<file path="config.mk">
export PLATFORM = asap7
export DESIGN_NAME = operand_fetch
export DESIGN_NICKNAME = d
export VERILOG_FILES = /design/src/rtl/operand_fetch.sv
export SDC_FILE = /design/constraint.sdc
export NUM_CORES = 1
export LEC_CHECK = 0
export ABC_AREA = 1
export BUFFER_PORTS_ARGS = -buffer_cell BUFx2_ASAP7_75t_R
export CAP_MARGIN = 20
export CORE_MARGIN = 1
export CORE_UTILIZATION = 52
export CORNER = TC
export CTS_CLUSTER_DIAMETER = 5
export DETAILED_ROUTE_END_ITERATION = 10
export PLACE_DENSITY = 0.77
export SYNTH_ARGS = -nofsm -noshare
export SYNTH_HDL_FRONTEND = slang
export SYNTH_SLANG_ARGS = --single-unit
export TNS_END_PERCENT = 10
</file>
<file path="constraint.sdc">
# times in ps, capacitances in fF
create_clock -name clk -period 300 [get_ports clk]
set_input_delay 15 -clock clk [delete_from_list [all_inputs] [get_ports clk]]
set_output_delay 15 -clock clk [all_outputs]
set_load 0.5 [all_outputs]
</file>
<file path="src/rtl/operand_fetch.sv">
// operand_fetch: upstream operand stage for the 16-bit ALU.
// Reads two 16-bit operands, each as two bytes, from an 8-bit memory with a
// fixed 1-cycle read latency. It then holds the pair on a valid/ready handshake
// until the ALU accepts it. One request is in flight at a time.
// Ports:
//   clk, rst_n             clock, asynchronous active-low reset
//   req_valid/req_ready    request handshake; src1_addr/src2_addr latched on accept
//   mem_rd/mem_addr        memory read strobe and byte address
//   mem_rdata              read data, valid on the edge after the mem_rd cycle
//   op1/op2                assembled operands (registered)
//   op_valid/op_ready      operand handshake towards the ALU
module operand_fetch #(
    parameter int unsigned ADDR_W     = 16,
    parameter bit          BIG_ENDIAN = 1'b0
) (
    input  logic              clk,
    input  logic              rst_n,
    input  logic              req_valid,
    output logic              req_ready,
    input  logic [ADDR_W-1:0] src1_addr,
    input  logic [ADDR_W-1:0] src2_addr,
    output logic              mem_rd,
    output logic [ADDR_W-1:0] mem_addr,
    input  logic [7:0]        mem_rdata,
    output logic [15:0]       op1,
    output logic [15:0]       op2,
    output logic              op_valid,
    input  logic              op_ready
);

    typedef enum logic [2:0] {
        IDLE  = 3'd0,
        A1L   = 3'd1,
        A1H   = 3'd2,
        A2L   = 3'd3,
        A2H   = 3'd4,
        LAST  = 3'd5,
        VALID = 3'd6
    } state_t;

    state_t            state;
    logic [ADDR_W-1:0] a1;
    logic [ADDR_W-1:0] a2;

    // Place a byte into its lane: byte0 is the byte at addr, byte1 at addr+1.
    function automatic logic [15:0] put_byte(input logic [15:0] word,
                                             input logic        byte1,
                                             input logic [7:0]  data);
        logic [15:0] w;
        w = word;
        if (byte1 ^ BIG_ENDIAN) w[15:8] = data;
        else                    w[7:0]  = data;
        return w;
    endfunction

    // Address of the second byte; wraps modulo 2**ADDR_W.
    function automatic logic [ADDR_W-1:0] next_addr(input logic [ADDR_W-1:0] a);
        return ADDR_W'(a + ADDR_W'(1));
    endfunction

    // FSM with registered outputs: each transition also loads the outputs of
    // the state being entered. Read data for a mem_rd cycle is captured on the
    // exit edge of the following state.
    always_ff @(posedge clk or negedge rst_n) begin
        if (!rst_n) begin
            state     <= IDLE;
            a1        <= '0;
            a2        <= '0;
            req_ready <= 1'b1;
            mem_rd    <= 1'b0;
            mem_addr  <= '0;
            op1       <= '0;
            op2       <= '0;
            op_valid  <= 1'b0;
        end else begin
            case (state)
                IDLE: begin
                    if (req_valid) begin
                        a1        <= src1_addr;
                        a2        <= src2_addr;
                        req_ready <= 1'b0;
                        mem_rd    <= 1'b1;
                        mem_addr  <= src1_addr;
                        state     <= A1L;
                    end
                end
                A1L: begin
                    mem_addr <= next_addr(a1);
                    state    <= A1H;
                end
                A1H: begin
                    op1      <= put_byte(op1, 1'b0, mem_rdata);
                    mem_addr <= a2;
                    state    <= A2L;
                end
                A2L: begin
                    op1      <= put_byte(op1, 1'b1, mem_rdata);
                    mem_addr <= next_addr(a2);
                    state    <= A2H;
                end
                A2H: begin
                    op2    <= put_byte(op2, 1'b0, mem_rdata);
                    mem_rd <= 1'b0;
                    state  <= LAST;
                end
                LAST: begin
                    op2      <= put_byte(op2, 1'b1, mem_rdata);
                    op_valid <= 1'b1;
                    state    <= VALID;
                end
                VALID: begin
                    if (op_ready) begin
                        op_valid  <= 1'b0;
                        req_ready <= 1'b1;
                        state     <= IDLE;
                    end
                end
                default: begin
                    req_ready <= 1'b1;
                    mem_rd    <= 1'b0;
                    op_valid  <= 1'b0;
                    state     <= IDLE;
                end
            endcase
        end
    end

endmodule

</file>
==> metrics, run 1 <==
final hold vios=0; Flop pwr share=between 20 and 30%; Layout area overhead=35.0%; Final WS setup=-27.6 ps; I/O pins=95; Chip Height=between 10 and 15 um; DIE WIDTH=14.1 um; cells after synthesis=566; hold slack=between 4 and 5 ps; pre-CTS setup slack=-29.8 ps; Top cell by count, worst path=BUFx6f; Cell Chain, Critical Path=BUFx6f -> NOR2x2 -> NAND2x2 -> BUFx6f -> OAI21x1 -> NAND2x1 -> NOR2x2 -> NAND2x2 -> BUFx6f -> OAI21x1 -> NAND3x1 -> AOI21x1; startpoint types=flip-flop; Int Power=1.30 mW; Setup Skew=roughly 4.3 ps; Pleak=approximately 71 nW; total chip power=about 2.3 mW; normalized max-slew margin=about 56%; Clock transition at path regs=28 ps; Max Used Layer=M5; failing checks=negative setup slack; TritonCTS buffer count=9; Clock Path Buffers=2; GPL Wtd Cong=0.579; status=finished with violations; CTS tree=built; final antenna-violating net count=0; Crit. End Element=flip-flop; post-synthesis async set-or-reset flop share=100%; row cnt=44; most frequent cell after synthesis=INVx1; Finish-stage setup viols=15; global-route wire length before repair=approximately 2800 um; Starting Density=between 50% and 60%; CP max stage cell=DFFASRHQNx1; critical setup path kind=reg -> reg; vias per cell=6.29; total core area=around 140 um^2; Crit path arrival time=376 ps; grt ovf=0; M4 WL=between 200 and 250 um; Clk Latency, worst-skew pair=around 66 ps; crit-path max cell delay=~78 ps; Core Util, Final=between 70 and 80%; Final HPWL DP=around 1300 um; Crit Path Max Fanout=6; worst slew pin tran=between 100 and 150 ps; max_cap viols=0; Power Dens Cells=around 22,000 mW/mm^2; wire per inst=approximately 1.7 um; Min Clock Period, post-route=between 300 and 400 ps; switching power=~1 mW; drt total wl=approximately 1700 um; Yosys cell types=30; vias in the first global route=5,892; Synth area leader=DFFASRHQNx1; Total Routing Usage GR=approximately 11%; Hold WC Path Type=in -> reg; Synth area leaders=DFFASRHQNx1 (43%), AO21x1 (8.2%), NOR2x1 (7.7%); initial DRC count=between 150 and 200; synth warn=1; post-synthesis register bit count=86; Final Net Count=between 900 and 1,000; post-synthesis sequential area ratio=between 40% and 50%; Main synth FF type=DFFASRHQNx1; Clock Power Share=9.1%; syn_area_per_cell=around 0.13 um^2; logic gate share of total power=about three fifths; critical path required time=349 ps; via count=6,194; f_max=around 3100 MHz; Max Slew Vio Count=0; Pre-antenna DRT Iters=4; remaining routing DRC violations=0; Post-Syn Area=75.9 um^2; # diodes=0; M3 wire len=874 um; VDD IR-drop max=approximately 6.3 mV; share of cells above drive strength 1=34.3%; wire length on M2=around 580 um; Sw Share=between 40% and 50%; top cell type's share of synthesized area=~43%; top cells by count, synth=INVx1 (101), DFFASRHQNx1 (86), AO21x1 (71), NOR2x1 (67), OAI21x1 (50); unrepaired setup endpoints after global routing=true; largest net degree at the start of global routing=35; htree depth=3; Clock Tree Root=BUFx4; final period utilization=109%; DIE AREA=~200 um^2; CTS Sinks=86; PortBufs=94
==> state kept, by name, indices dropped and copies added (netlist names) <==
signal,count
a1,16
a2,16
mem_addr,16
mem_rd,1
op1,16
op2,16
op_valid,1
req_ready,1
state,3
==> layer usage <==
metal  track usage [%]  vias up
M7                   0        -
M3                22.4      417
M2                24.2     3333
M4                3.60       58
M1                   -     2386
M5                3.15        0
M6                   0        0
==> repair_timing <==
action                     CTS  global route
gates resized for setup      1             5
hold buffers                90             6
pin swaps                   13            16
hold endpoints to repair   112             7
setup endpoints to repair   15            15
setup buffers                5             6
==> through the flow <==
| stage | instance area, um^2 | TNS, ps | cells |
|---|---|---|---|
| 2_1_floorplan | 79.7 | -232 | 651 |
| 3_3_place_gp | 92.5 | -239 | 862 |
| 3_5_place_dp | 92.5 | -300 | 862 |
| 4_1_cts | 101 | -283 | 973 |
| 5_1_grt | 103 | -445 | 985 |
| 6_report | 103 | -331 | 985 |
==> final timing paths <==
check	startpoint	to	slack (ps)	depth (start not counted)
worst max-delay path	state[0]	mem_addr[12]	-28	12
worst min-delay path	mem_rdata[2]	op1[2]	4	4
worst max register to register	state[0]	mem_addr[12]	-28	12
worst min register to register	mem_addr[7]	mem_addr[7]	59	1
max in group asynchronous	rst_n	req_ready	190	5
min in group asynchronous	rst_n	mem_addr[11]	8	5
==> cells by family after synthesis <==
| logic type | synth area share [%] |
|---|---|
| other | 0.0576 |
| buffers and inverters | 9.98 |
| AND/OR/NAND/NOR | 23.1 |
| flip-flops | 42.9 |
| AO/OA/AOI/OAI | 23.9 |
==> worst max-delay path: cells and delay by family (launching register included) <==
family | cells | cell delay, ps
buf+inv | 3 | 74
compound gates | 3 | 46
flops | 1 | 78
simple gates | 6 | 108
==> power groups by stage <==
stage | Clock, mW | Sequential, mW | Combinational (mW)
final | 0.210 | 0.674 | 1.42
after global routing | 0.221 | 0.683 | 1.49
after CTS | 0.210 | 0.674 | 1.40
after detailed placement | 0 | 0.685 | 1.35
after global placement | 0 | 0.683 | 1.33
after floorplan | 0 | 0.666 | 0.990
==> final cells by class <==
class / count / area, um^2
timing repair buffer: 263 / 21.5
multi-input combinational: 343 / 35.8
clock buffer: 11 / 1.20
tap: 88 / 2.57
fill: 738 / 40.5
tie: 86 / 3.76
sequential: 86 / 32.6
clock inverter: 5 / 0.510
inverter: 103 / 4.58
==> placed cells by master (no fill, tap or decap) <==
cell type / instances
INVx1: 101
INVx3: 1
OAI21x1: 50
NAND3x1: 11
INVx6: 1
AO22x1: 1
AOI21x1: 11
AOI22x1: 5
INVx5: 3
BUFx12f: 1
BUFx2: 190
OA21x2: 5
AND2x4: 1
INVx4: 2
AO32x1: 1
NOR2x1: 67
NOR2x2: 6
NAND2x2: 6
TIEHIx1: 86
AO21x1: 71
AO221x1: 3
OR3x1: 5
BUFx10: 2
BUFx6f: 17
AOI221x1: 13
AND3x1: 33
BUFx3: 55
NOR3x1: 3
DFFASRHQNx1: 86
AND2x2: 7
OA211x2: 1
NAND2x1: 42
OA22x2: 1
BUFx4: 9
Note: power is estimated with default switching activity, not from simulation.
==> run 2, diff against run 1 <==
--- a/config.mk
+++ b/config.mk
@@ -5,14 +5,15 @@
 export SDC_FILE = /design/constraint.sdc
 export NUM_CORES = 1
 export LEC_CHECK = 0
-export ABC_AREA = 1
+export ABC_AREA = 0
 export BUFFER_PORTS_ARGS = -buffer_cell BUFx2_ASAP7_75t_R
 export CAP_MARGIN = 20
 export CORE_MARGIN = 1
-export CORE_UTILIZATION = 52
+export CORE_UTILIZATION = 51
 export CORNER = TC
 export CTS_CLUSTER_DIAMETER = 5
 export DETAILED_ROUTE_END_ITERATION = 10
+export MAX_ROUTING_LAYER = M5
 export PLACE_DENSITY = 0.77
 export SYNTH_ARGS = -nofsm -noshare
 export SYNTH_HDL_FRONTEND = slang
==> metrics, run 2 <==
Clk Latency, worst-skew pair=69 ps (was 66 ps); DIE AREA=181 um^2 (was 198 um^2); M3 wire len=828 um (was 874 um); VDD IR-drop max=7.84 mV (was 6.30 mV); Hold Crit Depth=4 (unchanged); synth warn=1 (unchanged); Chip Height=13.5 um (was 14.1 um); Pre-antenna DRT Iters=4 (unchanged); Cell Chain, Critical Path=BUFx3 -> OR5x1 -> AO221x2 -> OR4x1 -> BUFx6f -> OR3x1 -> AOI21x1 -> OA22x2 (was BUFx6f -> NOR2x2 -> NAND2x2 -> BUFx6f -> OAI21x1 -> NAND2x1 -> NOR2x2 -> NAND2x2 -> BUFx6f -> OAI21x1 -> NAND3x1 -> AOI21x1); post-synthesis sequential area ratio=48.6% (was 42.9%); Total Routing Usage GR=14.9% (was 10.9%); remaining routing DRC violations=0 (unchanged); hold path endpoint=a1[11] (was op1[2]); total chip power=2.17 mW (was 2.30 mW); Final HPWL DP=1100 um (was 1250 um); Post-Syn Area=67.0 um^2 (was 75.9 um^2); crit-path max cell delay=75 ps (was 78 ps); Synth area leader=DFFASRHQNx1 (unchanged); Clock transition at path regs=30 ps (was 28 ps); commonest non-fill, non-tap cell in the layout=BUFx2 (unchanged); GPL Wtd Cong=0.605 (was 0.579); startpoint types=flip-flop (unchanged); critical setup path kind=reg -> reg (unchanged); critical path required time=352 ps (was 349 ps); failing checks=negative setup slack (unchanged); TritonCTS buffer count=9 (unchanged); Clock Tree Root=BUFx4 (unchanged); initial DRC count=173 (was 152); Layout area overhead=40.7% (was 35.0%); f_max=2890 MHz (was 3050 MHz); # diodes=0 (unchanged); pre-CTS setup slack=-43.0 ps (was -29.8 ps); most frequent cell after synthesis=AO21x1 (was INVx1); row cnt=42 (was 44); global-route wire length before repair=2620 um (was 2790 um); top cells by count, synth=AO21x1 (89), DFFASRHQNx1 (86), INVx1 (72), NOR2x1 (57), BUFx2 (27) (was INVx1 (101), DFFASRHQNx1 (86), AO21x1 (71), NOR2x1 (67), OAI21x1 (50)); Main synth FF type=DFFASRHQNx1 (unchanged); final period utilization=116% (was 109%); final hold vios=0 (unchanged); top cell type's share of synthesized area=48.6% (was 42.9%); drt total wl=1640 um (was 1710 um); Pleak=65.1 nW (was 70.8 nW); Synth area leaders=DFFASRHQNx1 (49%), AO21x1 (12%), NOR2x1 (7.4%) (was DFFASRHQNx1 (43%), AO21x1 (8.2%), NOR2x1 (7.7%)); Reg2Reg Depth=8 (was 12); Max Slew Vio Count=0 (unchanged); wire per inst=1.80 um (was 1.74 um); vias per cell=6.24 (was 6.29); Min Clock Period, post-route=347 ps (was 328 ps); share of cells above drive strength 1=43.8% (was 34.3%); worst reg2reg path endpoint=mem_addr[15] (was mem_addr[12]); Reg-to-Reg Start=state[1] (was state[0]); worst slew pin tran=141 ps (about the same); CP max stage cell=DFFASRHQNx1 (unchanged); syn_area_per_cell=0.141 um^2 (was 0.134 um^2); M4 WL=178 um (was 206 um); Yosys cell types=35 (was 30); CTS tree=built (unchanged); Finish-stage setup viols=14 (was 15); normalized max-slew margin=55.8% (about the same); Final WS setup=-46.5 ps (was -27.6 ps); hold path startpoint=src1_addr[11] (was mem_rdata[2]); post-synthesis register bit count=86 (unchanged); Crit Path Max Fanout=5 (was 6); unrepaired setup endpoints after global routing=true (unchanged); max_cap viols=0 (unchanged); Hold WC Path Type=in -> reg (unchanged); post-synthesis async set-or-reset flop share=100% (unchanged); htree depth=3 (unchanged); I/O pins=95 (unchanged); final antenna-violating net count=0 (unchanged); Power Dens Cells=23,000 mW/mm^2 (was 22,500 mW/mm^2); status=finished with violations (unchanged); grt ovf=0 (unchanged); Layout fillers=636 (was 738); PortBufs=94 (unchanged); setup slack, reg-to-reg=-47 ps (was -28 ps); Starting Density=51.9% (was 53.1%); Clock Path Buffers=2 (unchanged); cells after synthesis=477 (was 566); vias in the first global route=5,522 (was 5,892); Crit. End Element=flip-flop (unchanged); largest net degree at the start of global routing=57 (was 35); via count=5,681 (was 6,194); hold slack=3.17 ps (was 4.14 ps); total core area=129 um^2 (was 143 um^2); Crit path arrival time=398 ps (was 376 ps); CTS Sinks=86 (unchanged); wire length on M2=573 um (was 581 um); commonest non-fill, non-tap cells in the layout=BUFx2 (217), AO21x1 (89), DFFASRHQNx1 (86), TIEHIx1 (86), INVx1 (72) (was BUFx2 (190), INVx1 (101), DFFASRHQNx1 (86), TIEHIx1 (86), AO21x1 (71)); Final Net Count=865 (was 936); Setup Skew=5.34 ps (was 4.25 ps); DIE WIDTH=13.5 um (was 14.1 um)
==> run 2: changes by cell type after synthesis, sizes merged, moves of 7 or more <==
cell	change
NOR2	-16
OA21	+13
AND4	+7
NAND3	-11
NAND2	-40
OAI21	-42
OR3	+7
AOI221	-12
INV	-29
AO221	+13
AND2	+11
AND3	-24
AO21	+21
==> run 2: repair_timing <==
item	4_1_cts	5_1_grt
pin swaps	7	6
setup buffers	2	2
gates resized for setup	2	1
hold buffers	115	9
endpoints found under the setup margin	13	27
endpoints found under the hold margin	108	9
==> run 2: cell families after synthesis <==
family,Yosys count,synth area share [%]
buffers and inverters,104,8.29
flip-flops,86,48.6
XOR/XNOR,9,2.18
other,1,0.0653
AO/OA/AOI/OAI,155,24.5
AND/OR/NAND/NOR,122,16.4
==> run 2: worst max-delay path: cells and delay by family (launching register included) <==
family | cells | cell delay, ps
AO/OA/AOI/OAI | 3 | 75
buffers and inverters | 2 | 55
flip-flops | 1 | 75
AND/OR/NAND/NOR | 3 | 123
==> run 2: through the flow <==
stage                     cell area [um^2]  utilization [%]  instances  setup TNS [ps]
after floorplan                       70.8                -        562            -343
after global placement                83.0             64.3        766            -287
after detailed placement              83.0             64.3        766            -339
after CTS                             93.4             72.3        899            -351
after global routing                  94.3             73.0        910            -554
final                                 94.3             73.0        910            -378
==> run 2: worst max-delay path by stage <==
stage | from | end | depth (start not counted)
5_1_grt | a2[0] | mem_addr[15] | 8
6_report | state[1] | mem_addr[15] | 8
4_1_cts | state[1] | mem_addr[15] | 8
3_3_place_gp | state[0] | mem_addr[15] | 8
2_1_floorplan | state[2] | mem_addr[8] | 8
3_5_place_dp | state[0] | mem_addr[15] | 8
==> run 2: area by class of cell <==
cell class,count,area [um^2],area share (%)
Timing Repair Buffer,278,21.6,22.9
Multi-Input combinational cell,286,28.8,30.6
Sequential cell,86,32.6,34.6
Tap cell,84,2.45,2.60
Clock buffer,9,0.919,0.974
Tie cell,86,3.76,3.99
Inverter,74,3.27,3.46
Clock inverter,7,0.904,0.959
==> run 2: where the power goes <==
| part | total, mW | switching, mW | internal, mW |
|---|---|---|---|
| registers | 0.686 | 0.109 | 0.577 |
| clock network | 0.203 | 0.135 | 0.0685 |
| logic | 1.28 | 0.580 | 0.700 |
| total | 2.17 | 0.823 | 1.35 |
==> run 2: metal layers <==
layer	GRT usage (%)	vias up	part of all wire, %
M1	-	2187	-
M2	25.1	3054	35
M3	23.7	370	50
M4	3.48	70	11
M5	3.46	0	3.7
M6	-	0	0
M7	-	-	0
